This run uses the ASAP7 PDK with modified .lib files. The gates' delay, capacitance and power values were changed, so the results differ from those of the original ASAP7. The other PDK files (.lef, .gds, wire RC) are unchanged.

$ cat src/rtl/aes_key_expander_pkg.sv
// Shared constants and types for the AES key-schedule engine.
package aes_pkg;

    // Round constants, one per expansion step.
    localparam logic [7:0] RCON [0:9] = '{
        8'h01, 8'h02, 8'h04, 8'h08, 8'h10,
        8'h20, 8'h40, 8'h80, 8'h1b, 8'h36
    };

    // Key-length selector as sampled with start.
    localparam logic AES128 = 1'b0;
    localparam logic AES256 = 1'b1;

    // Largest meaningful number of round keys per mode.
    localparam int MAX_KEYS_128 = 11;
    localparam int MAX_KEYS_256 = 15;

    typedef enum logic [1:0] {
        IDLE,
        EMIT_A,
        EMIT_B
    } state_t;

endpackage

$ cat src/rtl/aes_key_expander_if.sv
// Job request and round-key stream between the key extractor, the
// expander and the round-key register bank.
interface aes_key_expander_if #(
    parameter int IDX_W = 4
);
    logic             start;
    logic             abort;
    logic             mode;
    logic [255:0]     key_in;
    logic             ready;
    logic             busy;
    logic             rk_valid;
    logic             rk_ready;
    logic [127:0]     rk_data;
    logic [IDX_W-1:0] rk_index;
    logic             rk_last;

    // Requester / consumer side.
    modport master (
        output start, abort, mode, key_in, rk_ready,
        input  ready, busy, rk_valid, rk_data, rk_index, rk_last
    );

    // Expander side.
    modport slave (
        input  start, abort, mode, key_in, rk_ready,
        output ready, busy, rk_valid, rk_data, rk_index, rk_last
    );
endinterface

$ cat src/rtl/aes_key_expander_step.sv
// One key-schedule step: step128 for AES-128, the full step256 for AES-256.
// Word w0 of each 128-bit block sits in bits [127:96].
module aes_key_step
    import aes_pkg::*;
(
    input  logic         mode,
    input  logic [127:0] a,
    input  logic [127:0] b,
    input  logic [7:0]   rcon,
    output logic [127:0] new_a,
    output logic [127:0] new_b
);
    logic [31:0] w3_last;
    logic [31:0] sub_rot;
    logic [31:0] sub_new;
    logic [31:0] t;

    // The most recently produced block is A in AES-128 and B in AES-256.
    assign w3_last = (mode == AES256) ? b[31:0] : a[31:0];

    aes_sbox u_sbox (
        .lane1_in  ({w3_last[23:0], w3_last[31:24]}),
        .lane1_out (sub_rot),
        .lane2_in  (new_a[31:0]),
        .lane2_out (sub_new)
    );

    assign t = sub_rot ^ {rcon, 24'h0};

    // Prefix-XOR of the old words, each folded with t.
    assign new_a[127:96] = a[127:96] ^ t;
    assign new_a[95:64]  = new_a[127:96] ^ a[95:64];
    assign new_a[63:32]  = new_a[95:64]  ^ a[63:32];
    assign new_a[31:0]   = new_a[63:32]  ^ a[31:0];

    // Second half: SubWord of the new w3, no rotation and no rcon.
    assign new_b[127:96] = b[127:96] ^ sub_new;
    assign new_b[95:64]  = new_b[127:96] ^ b[95:64];
    assign new_b[63:32]  = new_b[95:64]  ^ b[63:32];
    assign new_b[31:0]   = new_b[63:32]  ^ b[31:0];

endmodule

$ cat src/rtl/aes_sbox.sv
// Two independent AES S-box lanes, four bytes each, purely combinational.
module aes_sbox (
    input  logic [31:0] lane1_in,
    input  logic [31:0] lane2_in,
    output logic [31:0] lane1_out,
    output logic [31:0] lane2_out
);
    // Element 0 is the leftmost byte of the first row.
    localparam logic [0:255][7:0] SBOX = {
        128'h637c777bf26b6fc53001672bfed7ab76, 128'hca82c97dfa5947f0add4a2af9ca472c0,
        128'hb7fd9326363ff7cc34a5e5f171d83115, 128'h04c723c31896059a071280e2eb27b275,
        128'h09832c1a1b6e5aa0523bd6b329e32f84, 128'h53d100ed20fcb15b6acbbe394a4c58cf,
        128'hd0efaafb434d338545f9027f503c9fa8, 128'h51a3408f929d38f5bcb6da2110fff3d2,
        128'hcd0c13ec5f974417c4a77e3d645d1973, 128'h60814fdc222a908846eeb814de5e0bdb,
        128'he0323a0a4906245cc2d3ac629195e479, 128'he7c8376d8dd54ea96c56f4ea657aae08,
        128'hba78252e1ca6b4c6e8dd741f4bbd8b8a, 128'h703eb5664803f60e613557b986c11d9e,
        128'he1f8981169d98e949b1e87e9ce5528df, 128'h8ca1890dbfe6426841992d0fb054bb16
    };

    // One table lookup per byte of each lane.
    for (genvar i = 0; i < 4; i++) begin : g_byte
        assign lane1_out[8*i +: 8] = SBOX[lane1_in[8*i +: 8]];
        assign lane2_out[8*i +: 8] = SBOX[lane2_in[8*i +: 8]];
    end

endmodule

$ cat src/rtl/aes_key_expander.sv
// Sequential AES-128/AES-256 key-schedule engine emitting one 128-bit round
// key per cycle on a valid/ready stream.
module aes_key_expander
    import aes_pkg::*;
#(
    parameter int NUM_KEYS = 10,
    parameter int IDX_W    = 4
) (
    input  logic                clk,
    input  logic                rst,
    aes_key_expander_if.slave   bus
);
    localparam int CNT_128 = (NUM_KEYS < MAX_KEYS_128) ? NUM_KEYS : MAX_KEYS_128;
    localparam logic [IDX_W-1:0] LAST_128 = IDX_W'(CNT_128 - 1);
    localparam logic [IDX_W-1:0] LAST_256 = IDX_W'(NUM_KEYS - 1);

    state_t           state, state_nxt;
    logic [127:0]     a_q, b_q;
    logic [127:0]     new_a, new_b;
    logic             mode_q;
    logic [3:0]       ptr_q;
    logic [IDX_W-1:0] idx_q;
    logic             rk_valid;
    logic             hs;
    logic             at_last;
    logic             load;
    logic             step;

    assign rk_valid = (state != IDLE);
    assign hs       = rk_valid & bus.rk_ready;
    assign at_last  = (idx_q == ((mode_q == AES256) ? LAST_256 : LAST_128));

    aes_key_step u_step (
        .mode  (mode_q),
        .a     (a_q),
        .b     (b_q),
        .rcon  (RCON[ptr_q]),
        .new_a (new_a),
        .new_b (new_b)
    );

    // State register.
    // NOTE: sequential state is written with non-blocking assignments so every
    // flop samples pre-edge values regardless of process ordering.
    always_ff @(posedge clk or posedge rst) begin
        if (rst) state <= IDLE;
        else     state <= state_nxt;
    end

    // Next-state decode plus load/step strobes for the datapath.
    // NOTE: every output of this block gets a default first so no path can
    // leave a signal unassigned and infer a latch.
    always_comb begin
        state_nxt = state;
        load      = 1'b0;
        step      = 1'b0;
        case (state)
            IDLE: begin
                if (bus.start) begin
                    load      = 1'b1;
                    state_nxt = EMIT_A;
                end
            end
            EMIT_A: begin
                if (bus.abort) begin
                    state_nxt = IDLE;
                end else if (hs) begin
                    if (at_last)               state_nxt = IDLE;
                    else if (mode_q == AES256) state_nxt = EMIT_B;
                    else                       step      = 1'b1;
                end
            end
            EMIT_B: begin
                if (bus.abort) begin
                    state_nxt = IDLE;
                end else if (hs) begin
                    if (at_last) begin
                        state_nxt = IDLE;
                    end else begin
                        step      = 1'b1;
                        state_nxt = EMIT_A;
                    end
                end
            end
            default: state_nxt = IDLE;
        endcase
    end

    // Key block registers, rcon pointer and key index.
    // NOTE: the key registers are reset because rk_data is driven straight from
    // them and must read zero out of reset.
    always_ff @(posedge clk or posedge rst) begin
        if (rst) begin
            a_q    <= '0;
            b_q    <= '0;
            mode_q <= AES128;
            ptr_q  <= '0;
            idx_q  <= '0;
        end else if (load) begin
            a_q    <= bus.key_in[255:128];
            b_q    <= bus.key_in[127:0];
            mode_q <= bus.mode;
            ptr_q  <= '0;
            idx_q  <= '0;
        end else begin
            if (hs && !bus.abort) idx_q <= idx_q + 1'b1;
            if (step) begin
                a_q   <= new_a;
                ptr_q <= ptr_q + 1'b1;
                if (mode_q == AES256) b_q <= new_b;
            end
        end
    end

    // Outputs come from registers or the state decode only, never from rk_ready.
    assign bus.ready    = (state == IDLE);
    assign bus.busy     = rk_valid;
    assign bus.rk_valid = rk_valid;
    assign bus.rk_data  = (state == EMIT_B) ? b_q : a_q;
    assign bus.rk_index = idx_q;
    assign bus.rk_last  = rk_valid & at_last;

endmodule

$ cat src/flat_wrapper.sv
// flat-port wrapper written by rule: the top's interface ports become plain ports
module aes_key_expander_flat import aes_pkg::*;
#(
    parameter int NUM_KEYS = 10,
    parameter int IDX_W    = 4
)
  (clk, rst, bus_start, bus_abort, bus_mode, bus_key_in, bus_rk_ready, bus_ready, bus_busy, bus_rk_valid, bus_rk_data, bus_rk_index, bus_rk_last);
  aes_key_expander_if #(.IDX_W(IDX_W)) bus_i ();
  input  logic clk;
  input  logic rst;
  input wire logic [$bits(bus_i.start)-1:0] bus_start;
  input wire logic [$bits(bus_i.abort)-1:0] bus_abort;
  input wire logic [$bits(bus_i.mode)-1:0] bus_mode;
  input wire logic [$bits(bus_i.key_in)-1:0] bus_key_in;
  input wire logic [$bits(bus_i.rk_ready)-1:0] bus_rk_ready;
  output wire logic [$bits(bus_i.ready)-1:0] bus_ready;
  output wire logic [$bits(bus_i.busy)-1:0] bus_busy;
  output wire logic [$bits(bus_i.rk_valid)-1:0] bus_rk_valid;
  output wire logic [$bits(bus_i.rk_data)-1:0] bus_rk_data;
  output wire logic [$bits(bus_i.rk_index)-1:0] bus_rk_index;
  output wire logic [$bits(bus_i.rk_last)-1:0] bus_rk_last;
  assign bus_i.start = bus_start;
  assign bus_i.abort = bus_abort;
  assign bus_i.mode = bus_mode;
  assign bus_i.key_in = bus_key_in;
  assign bus_i.rk_ready = bus_rk_ready;
  assign bus_ready = bus_i.ready;
  assign bus_busy = bus_i.busy;
  assign bus_rk_valid = bus_i.rk_valid;
  assign bus_rk_data = bus_i.rk_data;
  assign bus_rk_index = bus_i.rk_index;
  assign bus_rk_last = bus_i.rk_last;
  aes_key_expander #(.NUM_KEYS(NUM_KEYS), .IDX_W(IDX_W)) u_core (.clk(clk), .rst(rst), .bus(bus_i));
endmodule
$ cat config.mk
export PLATFORM = asap7
export DESIGN_NAME = aes_key_expander_flat
export DESIGN_NICKNAME = d
export VERILOG_FILES = /design/src/rtl/aes_key_expander_pkg.sv /design/src/rtl/aes_key_expander_if.sv /design/src/rtl/aes_key_expander_step.sv /design/src/rtl/aes_sbox.sv /design/src/rtl/aes_key_expander.sv /design/src/flat_wrapper.sv
export SDC_FILE = /design/constraint.sdc
export NUM_CORES = 2
export LEC_CHECK = 0
export BUFFER_PORTS_ARGS = -buffer_cell BUFx2_ASAP7_75t_R
export CAP_MARGIN = 20
export CORE_AREA = 1.2 1.2 39.7 39.9
export CORNER = WC
export DETAILED_ROUTE_END_ITERATION = 6
export DIE_AREA = 0 0 40.9 41.1
export PLACE_DENSITY = 0.73
export SLEW_MARGIN = 20
export SYNTH_ARGS = -nofsm -noshare
export SYNTH_HDL_FRONTEND = slang
export SYNTH_SLANG_ARGS = --single-unit
export WC_NLDM_LIB_FILES = /design/modified/asap7sc7p5t_AO_RVT_SS_nldm_211120.lib /design/modified/asap7sc7p5t_INVBUF_RVT_SS_nldm_220122.lib /design/modified/asap7sc7p5t_OA_RVT_SS_nldm_211120.lib /design/modified/asap7sc7p5t_SIMPLE_RVT_SS_nldm_211120.lib /design/modified/asap7sc7p5t_SEQ_RVT_SS_nldm_220123.lib
$ cat constraint.sdc
# times in ps, capacitances in fF
create_clock -name clk -period 1660 [get_ports clk]
set_input_delay 332 -clock clk [delete_from_list [all_inputs] [get_ports clk]]
set_output_delay 332 -clock clk [all_outputs]
set_load 3 [all_outputs]
$ cat asap7_excerpts/config.mk
# Excerpt of asap7/config.mk
# A value set with ?= is a default, which the design's own settings replace.
export DONT_USE_CELLS          = *x1p*_ASAP7* *xp*_ASAP7*
export DONT_USE_CELLS          += SDF* ICG*
export IO_PLACER_H             ?= M4
export IO_PLACER_V             ?= M5
export MIN_ROUTING_LAYER       ?= M2
export MIN_CLK_ROUTING_LAYER   ?= M4
export MAX_ROUTING_LAYER       ?= M7
$ cat asap7_excerpts/tech.lef
# Excerpt of asap7/lef/asap7_tech_1x_201209.lef
LAYER M1
  TYPE ROUTING ;
  DIRECTION VERTICAL ;
  PITCH 0.036 ;
  WIDTH 0.018 ;
END M1
LAYER M2
  TYPE ROUTING ;
  DIRECTION HORIZONTAL ;
  WIDTH 0.018 ;
  PITCH 0.045 0.036 ;
END M2
LAYER M3
  TYPE ROUTING ;
  DIRECTION VERTICAL ;
  PITCH 0.036 ;
  WIDTH 0.018 ;
END M3
LAYER M4
  TYPE ROUTING ;
  DIRECTION HORIZONTAL ;
  PITCH 0.048 ;
  WIDTH 0.024 ;
END M4
LAYER M5
  TYPE ROUTING ;
  DIRECTION VERTICAL ;
  PITCH 0.048 ;
  WIDTH 0.024 ;
END M5
LAYER M6
  TYPE ROUTING ;
  DIRECTION HORIZONTAL ;
  PITCH 0.064 ;
  WIDTH 0.032 ;
END M6
LAYER M7
  TYPE ROUTING ;
  DIRECTION VERTICAL ;
  PITCH 0.064 ;
  WIDTH 0.032 ;
  TYPE ROUTING ;
  DIRECTION VERTICAL ;
END M7
# Excerpt of asap7/lef/asap7sc7p5t_28_R_1x_220121a.lef
SITE asap7sc7p5t
  CLASS CORE ;
  SIZE 0.054 BY 0.270 ;
END asap7sc7p5t
$ cat asap7_excerpts/setRC.tcl
# Excerpt of asap7/setRC.tcl
# kohm/um and fF/um, for estimates until the routed wires are extracted.
set_layer_rc -layer M2 -resistance 4.62311E-02 -capacitance 1.84542E-01
set_layer_rc -layer M3 -resistance 3.63251E-02 -capacitance 1.53955E-01
set_layer_rc -layer M4 -resistance 2.03083E-02 -capacitance 1.89434E-01
set_layer_rc -layer M5 -resistance 1.93005E-02 -capacitance 1.71593E-01
set_layer_rc -layer M6 -resistance 1.18619E-02 -capacitance 1.76146E-01
set_layer_rc -layer M7 -resistance 1.25311E-02 -capacitance 1.47030E-01
set_wire_rc -signal -resistance 3.23151E-02 -capacitance 1.73323E-01
set_wire_rc -clock -resistance 5.13971E-02 -capacitance 1.44549E-01
$ cat asap7_excerpts/modified/cells.lib
/* Modified .lib (not the original ASAP7 values) */
/* An excerpt, not the whole library; the values are the modified ones that the flow read. It holds,
   for a selection of cell families, the type with the most total area after synthesis. Some cells
   of the worst setup path after layout are included. Delay tables are given for some arcs of that
   path, cut to the rows and columns near its slews and loads. Where several tables fit an arc's
   edges, the slowest sets its delay; tables that set no delay on this path are left out. Further
   tables are examples, with their first few index points only. Units and nominal conditions, the
   same in each file, are given once. Everything else is left out. */
/* /design/modified/asap7sc7p5t_AO_RVT_SS_nldm_211120.lib (modified) */
library (asap7sc7p5t_AO_RVT_SS_nldm_211120) {
  delay_model : table_lookup;
  capacitive_load_unit (1,ff);
  leakage_power_unit : "1pW";
  time_unit : "1ps";
  voltage_unit : "1V";
  input_threshold_pct_fall : 50;
  input_threshold_pct_rise : 50;
  nom_voltage : 0.63;
  output_threshold_pct_fall : 50;
  output_threshold_pct_rise : 50;
  slew_lower_threshold_pct_fall : 10;
  slew_lower_threshold_pct_rise : 10;
  slew_upper_threshold_pct_fall : 90;
  slew_upper_threshold_pct_rise : 90;
  lu_table_template (delay_template_7x7_x1) {
    variable_1 : input_net_transition;
    variable_2 : total_output_net_capacitance;
  }
  power_lut_template (power_template_7x7_x1) {
    variable_1 : input_transition_time;
    variable_2 : total_output_net_capacitance;
  }
  cell (AO21x1_ASAP7_75t_R) {
    area : 0.08748;
    leakage_power () {
      value : 925.431;
    }
    pin (Y) {
      direction : output;
      function : "(A1 * A2) + (B)";
      max_capacitance : 46.08;
      internal_power () {
        related_pin : "B";
        when : "(!A1 * !A2)";
        rise_power (power_template_7x7_x1) {
          index_1 ("5, 10");
          index_2 ("0.72, 1.44");
          values ( \
            "0.073485, 0.0758956", \
            "0.0713564, 0.0738603" \
          );
        }
      }
    }
    pin (A1) {
      direction : input;
      capacitance : 0.41675;
      rise_capacitance : 0.41675;
      fall_capacitance : 0.410719;
    }
    pin (A2) {
      direction : input;
      capacitance : 0.427884;
      rise_capacitance : 0.427691;
      fall_capacitance : 0.427884;
    }
    pin (B) {
      direction : input;
      capacitance : 0.428604;
      rise_capacitance : 0.425526;
      fall_capacitance : 0.428604;
    }
  }
  cell (AO22x1_ASAP7_75t_R) {
    area : 0.13122;
    pin (Y) {
      direction : output;
      function : "(A1 * A2) + (B1 * B2)";
      max_capacitance : 46.08;
      timing () {
        related_pin : "B1";
        timing_sense : positive_unate;
        timing_type : combinational;
        when : "(!A1 * A2 * B2)";
        cell_fall (delay_template_7x7_x1) {
          index_1 ("10, 20, 40");
          index_2 ("0.72, 1.44");
          values ( \
            "31.2708, 35.364", \
            "33.5814, 37.6905", \
            "38.7617, 42.8919" \
          );
        }
      }
    }
    pin (A1) {
      direction : input;
      capacitance : 0.281406;
      rise_capacitance : 0.281406;
      fall_capacitance : 0.280274;
    }
    pin (A2) {
      direction : input;
      capacitance : 0.30835;
      rise_capacitance : 0.306426;
      fall_capacitance : 0.30835;
    }
    pin (B1) {
      direction : input;
      capacitance : 0.299546;
      rise_capacitance : 0.299546;
      fall_capacitance : 0.295671;
    }
    pin (B2) {
      direction : input;
      capacitance : 0.320259;
      rise_capacitance : 0.320259;
      fall_capacitance : 0.32011;
    }
  }
}
/* /design/modified/asap7sc7p5t_INVBUF_RVT_SS_nldm_220122.lib (modified) */
library (asap7sc7p5t_INVBUF_RVT_SS_nldm_211120) {
  lu_table_template (delay_template_7x7_x1) {
    variable_1 : input_net_transition;
    variable_2 : total_output_net_capacitance;
  }
  power_lut_template (power_template_7x7_x1) {
    variable_1 : input_transition_time;
    variable_2 : total_output_net_capacitance;
  }
  cell (BUFx2_ASAP7_75t_R) {
    area : 0.0729;
    leakage_power () {
      value : 773.219;
    }
    pin (Y) {
      direction : output;
      function : "A";
      max_capacitance : 92.16;
      timing () {
        related_pin : "A";
        timing_sense : positive_unate;
        timing_type : combinational;
        cell_fall (delay_template_7x7_x1) {
          index_1 ("20, 40, 80, 160, 320");
          index_2 ("5.76, 11.52, 23.04, 46.08");
          values ( \
            "40.5014, 53.4082, 78.4394, 128.191", \
            "46.7377, 59.5107, 84.4834, 134.201", \
            "57.1581, 70.135, 95.076, 144.308", \
            "70.9257, 84.2368, 109.339, 158.846", \
            "88.7992, 102.57, 127.768, 177.533" \
          );
        }
      }
      internal_power () {
        related_pin : "A";
        rise_power (power_template_7x7_x1) {
          index_1 ("5, 10, 20");
          index_2 ("1.44, 2.88, 5.76");
          values ( \
            "0.134195, 0.140308, 0.145091", \
            "0.13234, 0.138248, 0.143082", \
            "0.128258, 0.133264, 0.138368" \
          );
        }
      }
    }
    pin (A) {
      direction : input;
      capacitance : 0.54702;
      rise_capacitance : 0.54702;
      fall_capacitance : 0.546885;
    }
  }
  cell (INVx1_ASAP7_75t_R) {
    area : 0.04374;
    leakage_power () {
      value : 431.366;
    }
    pin (Y) {
      direction : output;
      function : "!A";
      max_capacitance : 46.08;
      timing () {
        related_pin : "A";
        timing_sense : negative_unate;
        timing_type : combinational;
        cell_rise (delay_template_7x7_x1) {
          index_1 ("5, 10, 20");
          index_2 ("0.72, 1.44, 2.88");
          values ( \
            "6.55778, 9.65138, 15.7599", \
            "7.72563, 10.8406, 16.9561", \
            "10.0386, 13.219, 19.3483" \
          );
        }
      }
    }
    pin (A) {
      direction : input;
      capacitance : 0.474588;
      rise_capacitance : 0.474588;
      fall_capacitance : 0.474052;
    }
  }
}
/* /design/modified/asap7sc7p5t_OA_RVT_SS_nldm_211120.lib (modified) */
library (asap7sc7p5t_OA_RVT_SS_nldm_211120) {
  lu_table_template (delay_template_7x7_x1) {
    variable_1 : input_net_transition;
    variable_2 : total_output_net_capacitance;
  }
  cell (OA211x2_ASAP7_75t_R) {
    area : 0.11664;
    pin (Y) {
      direction : output;
      function : "(A1 * B * C) + (A2 * B * C)";
      max_capacitance : 92.16;
      timing () {
        related_pin : "C";
        timing_sense : positive_unate;
        timing_type : combinational;
        when : "(A1 * A2 * B)";
        cell_fall (delay_template_7x7_x1) {
          index_1 ("5, 10, 20");
          index_2 ("1.44, 2.88");
          values ( \
            "32.6315, 36.357", \
            "33.5646, 37.2708", \
            "35.5509, 39.2633" \
          );
        }
      }
    }
    pin (A1) {
      direction : input;
      capacitance : 0.36654;
      rise_capacitance : 0.364544;
      fall_capacitance : 0.36654;
    }
    pin (A2) {
      direction : input;
      capacitance : 0.389936;
      rise_capacitance : 0.389936;
      fall_capacitance : 0.389572;
    }
    pin (B) {
      direction : input;
      capacitance : 0.295603;
      rise_capacitance : 0.295603;
      fall_capacitance : 0.291547;
    }
    pin (C) {
      direction : input;
      capacitance : 0.303876;
      rise_capacitance : 0.303876;
      fall_capacitance : 0.298298;
    }
  }
  cell (OA21x2_ASAP7_75t_R) {
    area : 0.10206;
    leakage_power () {
      value : 1871.76;
    }
    pin (Y) {
      direction : output;
      function : "(A1 * B) + (A2 * B)";
      max_capacitance : 92.16;
    }
    pin (A1) {
      direction : input;
      capacitance : 0.415534;
      rise_capacitance : 0.411748;
      fall_capacitance : 0.415534;
    }
    pin (A2) {
      direction : input;
      capacitance : 0.439768;
      rise_capacitance : 0.439768;
      fall_capacitance : 0.439137;
    }
    pin (B) {
      direction : input;
      capacitance : 0.430602;
      rise_capacitance : 0.430602;
      fall_capacitance : 0.425693;
    }
  }
}
/* /design/modified/asap7sc7p5t_SIMPLE_RVT_SS_nldm_211120.lib (modified) */
library (asap7sc7p5t_SIMPLE_RVT_SS_nldm_211120) {
  lu_table_template (delay_template_7x7_x1) {
    variable_1 : input_net_transition;
    variable_2 : total_output_net_capacitance;
  }
  cell (AND2x2_ASAP7_75t_R) {
    area : 0.08748;
    leakage_power () {
      value : 1671.26;
    }
    pin (Y) {
      direction : output;
      function : "(A * B)";
      max_capacitance : 92.16;
    }
    pin (A) {
      direction : input;
      capacitance : 0.366947;
      rise_capacitance : 0.366947;
      fall_capacitance : 0.358466;
    }
    pin (B) {
      direction : input;
      capacitance : 0.402118;
      rise_capacitance : 0.401708;
      fall_capacitance : 0.402118;
    }
  }
  cell (AND3x1_ASAP7_75t_R) {
    area : 0.08748;
    pin (Y) {
      direction : output;
      function : "(A * B * C)";
      max_capacitance : 46.08;
      timing () {
        related_pin : "A";
        timing_sense : positive_unate;
        timing_type : combinational;
        cell_fall (delay_template_7x7_x1) {
          index_1 ("80, 160");
          index_2 ("0.72, 1.44");
          values ( \
            "20.2881, 22.5512", \
            "25.1638, 27.6122" \
          );
        }
      }
    }
    pin (A) {
      direction : input;
      capacitance : 0.449908;
      rise_capacitance : 0.448578;
      fall_capacitance : 0.449908;
    }
    pin (B) {
      direction : input;
      capacitance : 0.419129;
      rise_capacitance : 0.419129;
      fall_capacitance : 0.411627;
    }
    pin (C) {
      direction : input;
      capacitance : 0.418481;
      rise_capacitance : 0.418481;
      fall_capacitance : 0.409529;
    }
  }
  cell (MAJx2_ASAP7_75t_R) {
    area : 0.13122;
    leakage_power () {
      value : 1991.08;
    }
    pin (Y) {
      direction : output;
      function : "(A * B) + (A * C) + (B * C)";
      max_capacitance : 92.16;
      timing () {
        related_pin : "A";
        timing_sense : positive_unate;
        timing_type : combinational;
        cell_rise (delay_template_7x7_x1) {
          index_1 ("5, 10");
          index_2 ("1.44, 2.88");
          values ( \
            "17.4405, 20.6797", \
            "18.2795, 21.5097" \
          );
        }
      }
    }
    pin (A) {
      direction : input;
      capacitance : 0.528086;
      rise_capacitance : 0.527814;
      fall_capacitance : 0.528086;
    }
    pin (B) {
      direction : input;
      capacitance : 0.993918;
      rise_capacitance : 0.985938;
      fall_capacitance : 0.993918;
    }
    pin (C) {
      direction : input;
      capacitance : 0.83849;
      rise_capacitance : 0.83849;
      fall_capacitance : 0.836868;
    }
  }
  cell (NAND2x1_ASAP7_75t_R) {
    area : 0.08748;
    leakage_power () {
      value : 407.96;
    }
    pin (Y) {
      direction : output;
      function : "(!A) + (!B)";
      max_capacitance : 46.08;
    }
    pin (A) {
      direction : input;
      capacitance : 1.12838;
      rise_capacitance : 1.12838;
      fall_capacitance : 1.08875;
    }
    pin (B) {
      direction : input;
      capacitance : 1.12782;
      rise_capacitance : 1.12771;
      fall_capacitance : 1.12782;
    }
  }
  cell (NAND3x1_ASAP7_75t_R) {
    area : 0.16038;
    pin (Y) {
      direction : output;
      function : "(!A) + (!B) + (!C)";
      max_capacitance : 46.08;
      timing () {
        related_pin : "C";
        timing_sense : negative_unate;
        timing_type : combinational;
        cell_rise (delay_template_7x7_x1) {
          index_1 ("5, 10, 20");
          index_2 ("0.72, 1.44, 2.88");
          values ( \
            "14.8321, 18.3496, 25.2107", \
            "16.0766, 19.5899, 26.4688", \
            "18.5124, 22.1053, 28.9116" \
          );
        }
      }
    }
    pin (A) {
      direction : input;
      capacitance : 1.47047;
      rise_capacitance : 1.46912;
      fall_capacitance : 1.47047;
    }
    pin (B) {
      direction : input;
      capacitance : 1.42875;
      rise_capacitance : 1.42875;
      fall_capacitance : 1.37526;
    }
    pin (C) {
      direction : input;
      capacitance : 1.36552;
      rise_capacitance : 1.36552;
      fall_capacitance : 1.30154;
    }
  }
  cell (NOR2x1_ASAP7_75t_R) {
    area : 0.08748;
    leakage_power () {
      value : 595.113;
    }
    pin (Y) {
      direction : output;
      function : "(!A * !B)";
      max_capacitance : 46.08;
      timing () {
        related_pin : "A";
        timing_sense : negative_unate;
        timing_type : combinational;
        cell_rise (delay_template_7x7_x1) {
          index_1 ("5, 10");
          index_2 ("0.72, 1.44, 2.88");
          values ( \
            "12.4108, 16.5494, 24.7362", \
            "13.8634, 18.0326, 26.2531" \
          );
        }
      }
    }
    pin (A) {
      direction : input;
      capacitance : 1.06243;
      rise_capacitance : 1.03179;
      fall_capacitance : 1.06243;
    }
    pin (B) {
      direction : input;
      capacitance : 1.07989;
      rise_capacitance : 1.07989;
      fall_capacitance : 1.07794;
    }
  }
  cell (OR3x1_ASAP7_75t_R) {
    area : 0.08748;
    leakage_power () {
      value : 733.061;
    }
    pin (Y) {
      direction : output;
      function : "(A) + (B) + (C)";
      max_capacitance : 46.08;
    }
    pin (A) {
      direction : input;
      capacitance : 0.609589;
      rise_capacitance : 0.609589;
      fall_capacitance : 0.608767;
    }
    pin (B) {
      direction : input;
      capacitance : 0.567102;
      rise_capacitance : 0.559783;
      fall_capacitance : 0.567102;
    }
    pin (C) {
      direction : input;
      capacitance : 0.567681;
      rise_capacitance : 0.557764;
      fall_capacitance : 0.567681;
    }
  }
  cell (OR4x1_ASAP7_75t_R) {
    area : 0.10206;
    pin (Y) {
      direction : output;
      function : "(A) + (B) + (C) + (D)";
      max_capacitance : 46.08;
      timing () {
        related_pin : "C";
        timing_sense : positive_unate;
        timing_type : combinational;
        cell_fall (delay_template_7x7_x1) {
          index_1 ("5, 10, 20, 40");
          index_2 ("0.72, 1.44");
          values ( \
            "40.7563, 45.3741", \
            "41.4871, 46.0965", \
            "42.8514, 47.4555", \
            "45.3752, 49.9757" \
          );
        }
      }
    }
    pin (A) {
      direction : input;
      capacitance : 0.614927;
      rise_capacitance : 0.614927;
      fall_capacitance : 0.611799;
    }
    pin (B) {
      direction : input;
      capacitance : 0.565967;
      rise_capacitance : 0.558864;
      fall_capacitance : 0.565967;
    }
    pin (C) {
      direction : input;
      capacitance : 0.561497;
      rise_capacitance : 0.552721;
      fall_capacitance : 0.561497;
    }
    pin (D) {
      direction : input;
      capacitance : 0.58269;
      rise_capacitance : 0.571973;
      fall_capacitance : 0.58269;
    }
  }
  cell (TIEHIx1_ASAP7_75t_R) {
    area : 0.04374;
    leakage_power () {
      value : 0.801249;
    }
    pin (H) {
      direction : output;
      function : "1";
    }
  }
  cell (XNOR2x2_ASAP7_75t_R) {
    area : 0.16038;
    leakage_power () {
      value : 1246.38;
    }
    pin (Y) {
      direction : output;
      function : "(A * B) + (!A * !B)";
      max_capacitance : 92.16;
      timing () {
        related_pin : "A";
        timing_sense : negative_unate;
        timing_type : combinational;
        when : "!B";
        cell_fall (delay_template_7x7_x1) {
          index_1 ("40, 80, 160");
          index_2 ("2.88, 5.76");
          values ( \
            "46.6999, 52.9082", \
            "52.8045, 59.0145", \
            "61.6878, 67.908" \
          );
        }
      }
    }
    pin (A) {
      direction : input;
      capacitance : 0.947301;
      rise_capacitance : 0.946446;
      fall_capacitance : 0.947301;
    }
    pin (B) {
      direction : input;
      capacitance : 0.901731;
      rise_capacitance : 0.901731;
      fall_capacitance : 0.81233;
    }
  }
}
/* /design/modified/asap7sc7p5t_SEQ_RVT_SS_nldm_220123.lib (modified) */
library (asap7sc7p5t_SEQ_RVT_SS_nldm_220123) {
  lu_table_template (delay_template_7x7) {
    variable_1 : input_net_transition;
    variable_2 : total_output_net_capacitance;
  }
  power_lut_template (passive_power_template_7x1) {
    variable_1 : input_transition_time;
  }
  cell (DFFASRHQNx1_ASAP7_75t_R) {
    area : 0.37908;
    leakage_power () {
      value : 1681.84;
    }
    pin (QN) {
      direction : output;
      function : "IQN";
      max_capacitance : 46.08;
      timing () {
        related_pin : "CLK";
        timing_sense : non_unate;
        timing_type : rising_edge;
        cell_fall (delay_template_7x7) {
          index_1 ("20, 40");
          index_2 ("0.72, 1.44, 2.88");
          values ( \
            "77.2911, 85.7067, 98.4897", \
            "83.5059, 91.9206, 104.712" \
          );
        }
      }
    }
    pin (CLK) {
      direction : input;
      capacitance : 0.538138;
      rise_capacitance : 0.538138;
      fall_capacitance : 0.537411;
      internal_power () {
        when : "(!D * !RESETN * !SETN * !QN)";
        rise_power (passive_power_template_7x1) {
          index_1 ("5, 10");
          values ( \
            "0.26958, 0.267584" \
          );
        }
      }
    }
    pin (D) {
      direction : input;
      capacitance : 0.654486;
      rise_capacitance : 0.654486;
      fall_capacitance : 0.646899;
    }
    pin (RESETN) {
      direction : input;
      capacitance : 0.872991;
      rise_capacitance : 0.872991;
      fall_capacitance : 0.869322;
    }
    pin (SETN) {
      direction : input;
      capacitance : 1.27275;
      rise_capacitance : 1.27275;
      fall_capacitance : 1.27212;
    }
    ff (IQN,IQNN) {
      clear : "!SETN";
      clocked_on : "CLK";
      next_state : "!D";
      preset : "!RESETN";
    }
  }
}
(results with the modified .lib)
## Word-level counts from Yosys, hierarchy flattened

Memories as Yosys holds them, arrays and structs flattened.
Cells that the tools add are included.

- Register bits: 267
- Memory bits (read-only): 16,512
- Input bits: 262
- Memories kept: 9

- Add/subtract/negate cells: 2
- $lt $le $gt $ge: 9
- Eq/ne operators: 7
- Muxes and demuxes: 48
- Bitwise gates (word level): 20
- Reductions and logical operators: 9

Memory list:

| memory | depth | width | read ports | clocked after memory_dff | write ports | RTL line | source |
|---|---|---|---|---|---|---|---|
| (no name shown) | 256 | 8 | 1 | 0 | 0 | aes_sbox.sv:22 | `assign lane1_out[8*i +: 8] = SBOX[lane1_in[8*i +: 8]];` |
| (no name shown) | 256 | 8 | 1 | 0 | 0 | aes_sbox.sv:23 | `assign lane2_out[8*i +: 8] = SBOX[lane2_in[8*i +: 8]];` |
| (no name shown) | 256 | 8 | 1 | 0 | 0 | aes_sbox.sv:22 |  |
| (no name shown) | 256 | 8 | 1 | 0 | 0 | aes_sbox.sv:23 |  |
| (no name shown) | 256 | 8 | 1 | 0 | 0 | aes_sbox.sv:22 |  |
| (no name shown) | 256 | 8 | 1 | 0 | 0 | aes_sbox.sv:23 |  |
| +3 memories | - | - | - | - | - | - |  |

Operators with widths:

| kind | number |
|---|---|
| $mux W128 | 6 |
| $xor A32 B32 Y32 | 9 |
| $mux W8 | 18 |
| $ge A9 B9 Y1 const B | 8 |
| $not A8 Y9 | 8 |
| $mux W32 | 1 |
| $mux W4 | 4 |
| $mux W2 | 7 |
| $mux W1 | 10 |
| $add A4 B1 Y4 const B | 2 |
| $reduce_bool A2 Y1 | 4 |
| $ne A3 B2 Y1 const B | 2 |
| $pmux W2 S3 | 1 |
| $ge A5 B5 Y1 const B | 1 |
| $not A4 Y5 | 1 |
| $eq A4 B4 Y1 const B | 1 |
| $ne A4 B2 Y1 const B | 1 |
| $reduce_and A4 Y1 | 1 |
| $and A1 B1 Y1 | 2 |
| $eq A2 B1 Y1 const B | 1 |
| $eq A2 B2 Y1 const B | 1 |
| $logic_not A2 Y1 | 1 |
| $ne A2 B2 Y1 const B | 1 |
| $pmux W1 S2 | 1 |
| 3 further kinds | 3 |

## Logic depth before layout (Yosys ltp)

- Depth after elaboration: 21
- Mapped depth: 26
- Depth with buffers taken out: 18

## Hierarchy

A second synthesis with hierarchy kept.

- Cell total of the unflattened synthesis: 7,274
- Area total of the unflattened synthesis: 783.296 µm²

By module, submodules not included:

| module | times used | cells each | area each (µm²) |
|---|---|---|---|
| aes_sbox | 1 | 4,339 | 428.360 |
| aes_key_expander | 1 | 2,470 | 290.375 |
| aes_key_step | 1 | 465 | 64.560 |

## Worst setup path after synthesis

Ideal clock, no wire load.

- Path type: reg2reg
- From: register u_core.mode_q
- To: register u_core.b_q[121]
- Setup time: 29.0 ps
- Arrival: 839.6 ps
- Required time: 1,631.0 ps
- Path slack: 791.4 ps
- Stages on the path, launching flop included: 24
- Cell sequence: DFFASRHQNx1 BUFx3 AND2x2 AO21x1 BUFx2 AO21x1 OA211x2 OR4x1 AO21x1 BUFx3 AND3x1 OR5x1 OR4x1 BUFx6f AND2x2 AO22x1 AO222x2 OR4x1 OA211x2 AOI21x1 XNOR2x1 AO21x1 OA21x2 BUFx6f

- Word-level cells in the longest chain between the ends: 18

Ends and longest elaborated chain:

| item | RTL line | source |
|---|---|---|
| start: declaration | aes_key_expander.sv:20 | `logic mode_q;` |
| start signal: assignment | aes_key_expander.sv:102 | `mode_q <= bus.mode;` |
| $mux W32 | aes_key_expander_step.sv:19 | `assign w3_last = (mode == AES256) ? b[31:0] : a[31:0];` |
| $not A8 Y9 (implied by the code) | aes_sbox.sv:22 |  |
| $mem_v2 Z256 W8 | - |  |
| $mux W8 (implied by the code) (2 in series) | aes_sbox.sv:22 |  |
| $xor A32 B32 Y32 | aes_key_expander_step.sv:28 | `assign t = sub_rot ^ {rcon, 24'h0};` |
| $xor A32 B32 Y32 | aes_key_expander_step.sv:31 | `assign new_a[127:96] = a[127:96] ^ t;` |
| $xor A32 B32 Y32 | aes_key_expander_step.sv:32 | `assign new_a[95:64] = new_a[127:96] ^ a[95:64];` |
| $xor A32 B32 Y32 | aes_key_expander_step.sv:33 | `assign new_a[63:32] = new_a[95:64] ^ a[63:32];` |
| $xor A32 B32 Y32 | aes_key_expander_step.sv:34 | `assign new_a[31:0] = new_a[63:32] ^ a[31:0];` |
| $not A8 Y9 (implied by the code) | aes_sbox.sv:23 |  |
| $mem_v2 Z256 W8 | - |  |
| $mux W8 (implied by the code) (2 in series) | aes_sbox.sv:23 |  |
| $xor A32 B32 Y32 | aes_key_expander_step.sv:37 | `assign new_b[127:96] = b[127:96] ^ sub_new;` |
| $mux W128 | aes_key_expander.sv:110 | `if (mode_q == AES256) b_q <= new_b;` |
| $mux W128 | aes_key_expander.sv:107 | `if (step) begin` |
| $mux W128 | aes_key_expander.sv:99 | `end else if (load) begin` |
| end signal: assignment | aes_key_expander.sv:101 | `b_q <= bus.key_in[127:0];` |
| end signal: assignment | aes_key_expander.sv:110 |  |
| end: declaration | aes_key_expander.sv:18 | `logic [127:0] a_q, b_q;` |

Parallel ways exist; a longest one is shown, timed or not. The select of a mux whose other input is x is not followed.
A chain may end at the register's enable or synchronous reset.

## Final worst setup path

- From: register u_core.mode_q
- To: register u_core.b_q[25]

- Word-level cells in the longest chain between the ends: 21

Ends and longest elaborated chain:

| item | RTL line | source |
|---|---|---|
| $mux W32 | aes_key_expander_step.sv:19 |  |
| $not A8 Y9 (implied by the code) | aes_sbox.sv:22 |  |
| $mem_v2 Z256 W8 | - |  |
| $mux W8 (implied by the code) (2 in series) | aes_sbox.sv:22 |  |
| $xor A32 B32 Y32 | aes_key_expander_step.sv:28 |  |
| $xor A32 B32 Y32 | aes_key_expander_step.sv:31 |  |
| $xor A32 B32 Y32 | aes_key_expander_step.sv:32 |  |
| $xor A32 B32 Y32 | aes_key_expander_step.sv:33 |  |
| [3 not listed] | - |  |
| $mux W8 (implied by the code) (2 in series) | aes_sbox.sv:23 |  |
| $xor A32 B32 Y32 | aes_key_expander_step.sv:37 |  |
| $xor A32 B32 Y32 | aes_key_expander_step.sv:38 | `assign new_b[95:64] = new_b[127:96] ^ b[95:64];` |
| $xor A32 B32 Y32 | aes_key_expander_step.sv:39 | `assign new_b[63:32] = new_b[95:64] ^ b[63:32];` |
| $xor A32 B32 Y32 | aes_key_expander_step.sv:40 | `assign new_b[31:0] = new_b[63:32] ^ b[31:0];` |
| $mux W128 | aes_key_expander.sv:110 |  |
| $mux W128 | aes_key_expander.sv:107 |  |
| $mux W128 | aes_key_expander.sv:99 |  |

Parallel ways exist; a longest one is shown, timed or not. The select of a mux whose other input is x is not followed.

## The excerpt's cells in the synthesized netlist

Instances and area:

| cell type | number | area (µm²) |
|---|---|---|
| DFFASRHQNx1 | 267 | 101.214 |
| BUFx2 | 1,010 | 73.629 |
| AO21x1 | 817 | 71.471 |
| OA21x2 | 596 | 60.828 |
| XNOR2x2 | 261 | 41.859 |
| NAND2x1 | 458 | 40.066 |
| AND2x2 | 422 | 36.917 |
| OA211x2 | 282 | 32.892 |
| OR3x1 | 326 | 28.518 |
| AND3x1 | 316 | 27.644 |
| NOR2x1 | 144 | 12.597 |
| OR4x1 | 108 | 11.022 |
| INVx1 | 216 | 9.448 |
| AO22x1 | 59 | 7.742 |
| NAND3x1 | 19 | 3.047 |
| MAJx2 | 10 | 1.312 |
| TIEHIx1 | 1 | 0.044 |
| types not in the excerpt (32) | 1,619 | 218.365 |
| total | 6,931 | 778.616 |

## Worst setup path after layout, arc by arc

Extracted parasitics: loads include the wires, and delays are computed at the effective capacitance, not at the whole load.

- Path type: reg2reg
- Clock arrival at the launching flip-flop: 119.7 ps

Arcs:

| cell type | timing arc | transitions | input wire delay (ps) | input transition (ps) | load capacitance (fF) | arc delay (ps) |
|---|---|---|---|---|---|---|
| DFFASRHQNx1 | CLK->QN | rise->fall | 0.0 | 22.8 | 1.58 | 87.8 |
| BUFx2 | A->Y | fall->fall | 0.1 | 41.5 | 22.39 | 79.8 |
| AND2x2 | A->Y | fall->fall | 8.5 | 117.2 | 1.48 | 32.3 |
| AOI21x1 | B->Y | fall->rise | 0.1 | 10.2 | 16.03 | 91.0 |
| BUFx2 | A->Y | rise->rise | 3.1 | 199.7 | 24.86 | 122.1 |
| NAND2x1 | A->Y | rise->fall | 3.7 | 176.2 | 4.55 | 44.0 |
| AO32x1 | A2->Y | fall->fall | 0.6 | 60.3 | 0.71 | 44.6 |
| OR4x1 | C->Y | fall->fall | 0.1 | 14.9 | 0.53 | 40.9 |
| AO21x1 | A1->Y | fall->fall | 0.0 | 16.9 | 13.36 | 76.3 |
| AND3x1 | A->Y | fall->fall | 4.0 | 122.9 | 0.91 | 23.5 |
| OR5x1 | D->Y | fall->fall | 0.1 | 9.2 | 0.63 | 50.8 |
| OR4x1 | B->Y | fall->fall | 0.0 | 17.9 | 19.01 | 106.1 |
| BUFx2 | A->Y | fall->fall | 9.0 | 164.9 | 21.17 | 102.4 |
| AND2x2 | B->Y | fall->fall | 6.3 | 112.3 | 2.04 | 31.3 |
| AO22x1 | B1->Y | fall->fall | 0.2 | 12.3 | 1.23 | 34.7 |
| AO222x2 | A2->Y | fall->fall | 0.2 | 21.9 | 0.70 | 53.9 |
| OR4x1 | C->Y | fall->fall | 0.1 | 19.8 | 0.53 | 41.6 |
| OA211x2 | C->Y | fall->fall | 0.0 | 17.1 | 1.25 | 34.5 |
| AOI21x1 | A2->Y | fall->rise | 0.2 | 13.6 | 2.59 | 23.6 |
| XNOR2x2 | A->Y | rise->fall | 0.1 | 43.2 | 2.92 | 47.2 |
| NAND3x1 | C->Y | fall->rise | 0.2 | 18.4 | 0.65 | 17.7 |
| AND3x1 | A->Y | rise->rise | 0.1 | 35.8 | 0.85 | 21.9 |

- Arrival: 1,364.2 ps
- Required time: 1,748.2 ps
- Path slack: 384.1 ps

(results with the modified .lib)
==> results <==
- The final weighted congestion in routability-driven placement is slightly above 0.7.
- Sequential elements use between 10% and 20% of the synthesized area.
- For this run, the number of Yosys warnings is 1.
- The worst setup path is captured at a flip-flop.
- Each instance of the synthesized netlist takes up on average between 0.1 and 0.15 sq um.
- The initialized floorplan defines 142 standard-cell rows.
- Summed over all instances, the cell type with the most area after synthesis is DFFASRHQNx1_ASAP7_75t_R.
- The cell type of the slowest stage on the worst timing path is BUFx2_ASAP7_75t_R.
- The placeable core region is around 0.0015 sq mm.
- The share of synthesized area in the top cell type comes to 13.0%.
- The number of buffers inserted to repair setup after CTS is 0.
- For this block, the routed nets add up to around 28 mm of wire.
- Clock-pin slew was measured on the worst setup and hold paths at about 23 ps.
- The starting density of the core is a little over half.
- The total track usage is 18.9%.
- The flow ran to the end, and the final reports show no timing, DRC or antenna violations.
- Dividing the detail-routed wire length by the instance count gives approximately 4.1 um.
- Setup repair after global routing left no endpoint under its margin.
- The cell count after placement is ~7000.
- In this run the worst path has a maximum fanout of 36.
- The CTS tree is built.
- For this block, the via count after detailed routing is approximately 76000.
- In the layout the commonest cells are AO21x1_ASAP7_75t_R, OA21x2_ASAP7_75t_R, BUFx2_ASAP7_75t_R.
- At the worst endpoint, the required time is 1748 ps.
- For the worst setup path, the data arrival time is 1364 ps.
- Across the routed clock network, the largest skew measured is 16.2 ps.
- The highest attainable clock frequency is between 700 and 800 MHz.
- Entering global routing, the biggest net connects 161 pins.
- The residual DRC count is 0.
- After synthesis, the netlist uses slightly below 50 different library cells.
- The cell count after synthesis is 6931.
- The number of storage elements in the synthesis netlist is approximately 270.
- The clock insertion delay at the later pin of the skew report is around 130 ps.
- The die height is approximately 41 um.
- The port buffer count is 397.
- The area overhead of the layout relative to synthesis is -0.749%.
- CTS saw approximately 270 sinks.
- Before antenna repair, the detailed router went through 7 iterations.
- The post-route antenna net violation count is 0.
- Detailed placement ended at an HPWL of approximately 20 mm.
- In this run the number of H-tree levels came out at 1.
- After layout, the worst path uses 76.9% of the clock period.
- The clock tree root driver cell is BUFx8_ASAP7_75t_R.
- The share of synthesized registers carrying an async set or reset is between 90% and 100%.
- Measured along the x axis, the die boundary spans a little over 40 um.
- The wire length of the first global-routing pass is between 30 and 40 mm.
- The cell area that synthesis handed to floorplanning was between 700 and 800 sq um.
- The number of antenna diodes is 0.
- The maximum number of buffers from clock root to sink is 3.
- The total M3 wirelength after detailed routing is ~13 mm.
- The die area is around 0.0017 sq mm.
- The global route total overflow is 0.
- Using the TritonRoute via totals, the vias-per-cell ratio works out to between 10 and 15.
- For the pin with the worst max-slew slack, the measured transition is 260 ps.
- The number of pins with negative max-slew slack in the final report is 0.
- At the end of the flow, the number of nets in the layout was about 6900.
- The library cell used most frequently in the layout, excluding fill and tap cells, is AO21x1_ASAP7_75t_R.
- The number of buffers inserted during clock tree synthesis is 19.
- Wire segments on M4 add up to just over 6 mm in the final route.
- For this design, the CTS-stage hold fixing added 0 buffers.
- The first-iteration detailed-routing DRC count is around 3200.
- Once the clock tree was built, the resizer swapped 0 gates to a different size.
- For this run, the number of standard cells in the final layout without fillers is between 7000 and 8000.
- During I/O placement, the number of pins put on the boundary was roughly 400.
- The largest single stage delay on the critical path is roughly 120 ps.
- The worst setup path is launched from a flip-flop.
- Ranked by total cell area, the synthesized netlist is headed by DFFASRHQNx1_ASAP7_75t_R, BUFx2_ASAP7_75t_R, AO21x1_ASAP7_75t_R, OA21x2_ASAP7_75t_R, AO221x1_ASAP7_75t_R.
- The post-route netlist has a little under two fifths of its cells at a drive strength greater than 1.
- The critical setup path kind is flip-flop to flip-flop.
- In this run the tightest slew margin relative to its limit is 18.7%.
- The number of hold violations in the final report is 0.
- The most used flip-flop cell after synthesis is DFFASRHQNx1_ASAP7_75t_R.
- The number of global-route vias before repair came to just over 60000.
- The routed design could run at a clock period as short as approximately 1300 ps.
- The count of endpoints failing setup in the final report is 0.
- The max-capacitance violation count is 0.
- In the final routing, the length of wire on M2 measures just over 7 mm.
- The path class of the tightest hold or removal check is flip-flop to flip-flop.
- Walking the worst path, the cells encountered are BUFx2 -> AND2x2 -> AOI21x1 -> BUFx2 -> NAND2x1 -> AO32x1 -> OR4x1 -> AO21x1 -> AND3x1 -> OR5x1 -> OR4x1 -> BUFx2 -> AND2x2 -> AO22x1 -> AO222x2 -> OR4x1 -> OA211x2 -> AOI21x1 -> XNOR2x2 -> NAND3x1 -> AND3x1.
- The sum of negative setup slack is 0 ps.
==> through the flow <==
stage,utilization [%],hold WS (ps),area (sq um),setup slack [ps]
after floorplan,-,72.2,790,279
after global placement,51.3,79.9,756,412
after detailed placement,51.3,80.9,757,399
after CTS,51.8,80.6,764,393
after global routing,52.4,82.7,773,369
final,52.4,80.7,773,384
==> registers in the layout (all words and copies together), names as in the netlist <==
| signal | flops |
|---|---|
| u_core.a_q | 128 |
| u_core.b_q | 128 |
| u_core.bus.rk_index | 4 |
| u_core.ptr_q | 4 |
| u_core.state | 2 |
| u_core.mode_q | 1 |
==> layer usage <==
| metal | GRT usage [%] | vias up | part of all wire, % |
|---|---|---|---|
| M7 | 0.268 | - | 0.16 |
| M6 | 0.0147 | 10 | 0.14 |
| M5 | 7.71 | 66 | 7.4 |
| M4 | 9.02 | 1479 | 21 |
| M3 | 36.6 | 10600 | 46 |
| M2 | 39.2 | 39000 | 25 |
| M1 | - | 24800 | - |
==> cells by family (layout without fill, tap and decap cells) <==
| group | count (synthesis) | count (layout) | share of synthesized area (%) |
|---|---|---|---|
| other cells | 1 | 267 | 0.00562 |
| flops | 267 | 267 | 13.0 |
| compound gates | 2995 | 2995 | 44.7 |
| buf+inv | 1314 | 780 | 11.7 |
| simple gates | 2007 | 2007 | 23.4 |
| xor+xnor | 337 | 337 | 6.96 |
| fa+ha+maj | 10 | 10 | 0.169 |
==> layout make-up <==
class	instances	area, sq um
multi-input cells	5349	586
tie cells	267	11.7
inverters	217	9.58
well taps	356	10.4
flip-flops and latches	267	101
clock buffers	23	5.99
repair buffers	532	46.2
fillers	7686	701
clock inverters	8	1.47
==> cells in the mapped netlist, types with 3 or more instances <==
library cell,count
AO33x2_ASAP7_75t_R,5
MAJx2_ASAP7_75t_R,10
AOI221x1_ASAP7_75t_R,37
NAND3x1_ASAP7_75t_R,19
OAI22x1_ASAP7_75t_R,33
OA221x2_ASAP7_75t_R,9
AO211x2_ASAP7_75t_R,18
AO31x2_ASAP7_75t_R,18
AND4x1_ASAP7_75t_R,97
OAI21x1_ASAP7_75t_R,175
AO222x2_ASAP7_75t_R,26
DFFASRHQNx1_ASAP7_75t_R,267
XNOR2x2_ASAP7_75t_R,261
OA222x2_ASAP7_75t_R,18
OA22x2_ASAP7_75t_R,33
AND2x2_ASAP7_75t_R,422
OA33x2_ASAP7_75t_R,13
OA211x2_ASAP7_75t_R,282
XNOR2x1_ASAP7_75t_R,8
AO32x1_ASAP7_75t_R,223
AND3x1_ASAP7_75t_R,316
BUFx2_ASAP7_75t_R,1010
AOI211x1_ASAP7_75t_R,54
NOR3x1_ASAP7_75t_R,16
AOI22x1_ASAP7_75t_R,50
OR4x1_ASAP7_75t_R,108
OR2x2_ASAP7_75t_R,63
OA21x2_ASAP7_75t_R,596
OR3x1_ASAP7_75t_R,326
NAND2x2_ASAP7_75t_R,3
INVx1_ASAP7_75t_R,216
NAND2x1_ASAP7_75t_R,458
XOR2x2_ASAP7_75t_R,68
AO22x1_ASAP7_75t_R,59
AO21x1_ASAP7_75t_R,817
BUFx3_ASAP7_75t_R,78
BUFx6f_ASAP7_75t_R,6
AO221x1_ASAP7_75t_R,332
NOR2x1_ASAP7_75t_R,144
AOI21x1_ASAP7_75t_R,169
OA31x2_ASAP7_75t_R,27
OR5x1_ASAP7_75t_R,20
AND5x1_ASAP7_75t_R,14
==> critical path, delay by kind of cell (launching register included) <==
| kind | cells | cell delay (ps) |
|---|---|---|
| buffers and inverters | 3 | 304 |
| XOR/XNOR | 1 | 47 |
| AND/OR/NAND/NOR | 10 | 410 |
| AO/OA/AOI/OAI | 7 | 358 |
| flip-flops | 1 | 88 |
==> final timing paths <==
path	from	slack [ps]	endpoint	depth (start not counted)
min in group asynchronous	rst	241	u_core.a_q[34]$_DFFE_PP0P_	2
min reg2reg	u_core.b_q[47]$_DFFE_PP0P_	81	u_core.b_q[47]$_DFFE_PP0P_	1
max in group asynchronous	rst	1016	u_core.b_q[87]$_DFFE_PP0P_	7
min	u_core.b_q[47]$_DFFE_PP0P_	81	u_core.b_q[47]$_DFFE_PP0P_	1
max	u_core.mode_q$_DFFE_PP0P_	384	u_core.b_q[25]$_DFFE_PP0P_	21
max reg2reg	u_core.mode_q$_DFFE_PP0P_	384	u_core.b_q[25]$_DFFE_PP0P_	21
Power is not shown: default switching activity piles up to over one toggle a cycle in this logic, so the estimate is an artifact.
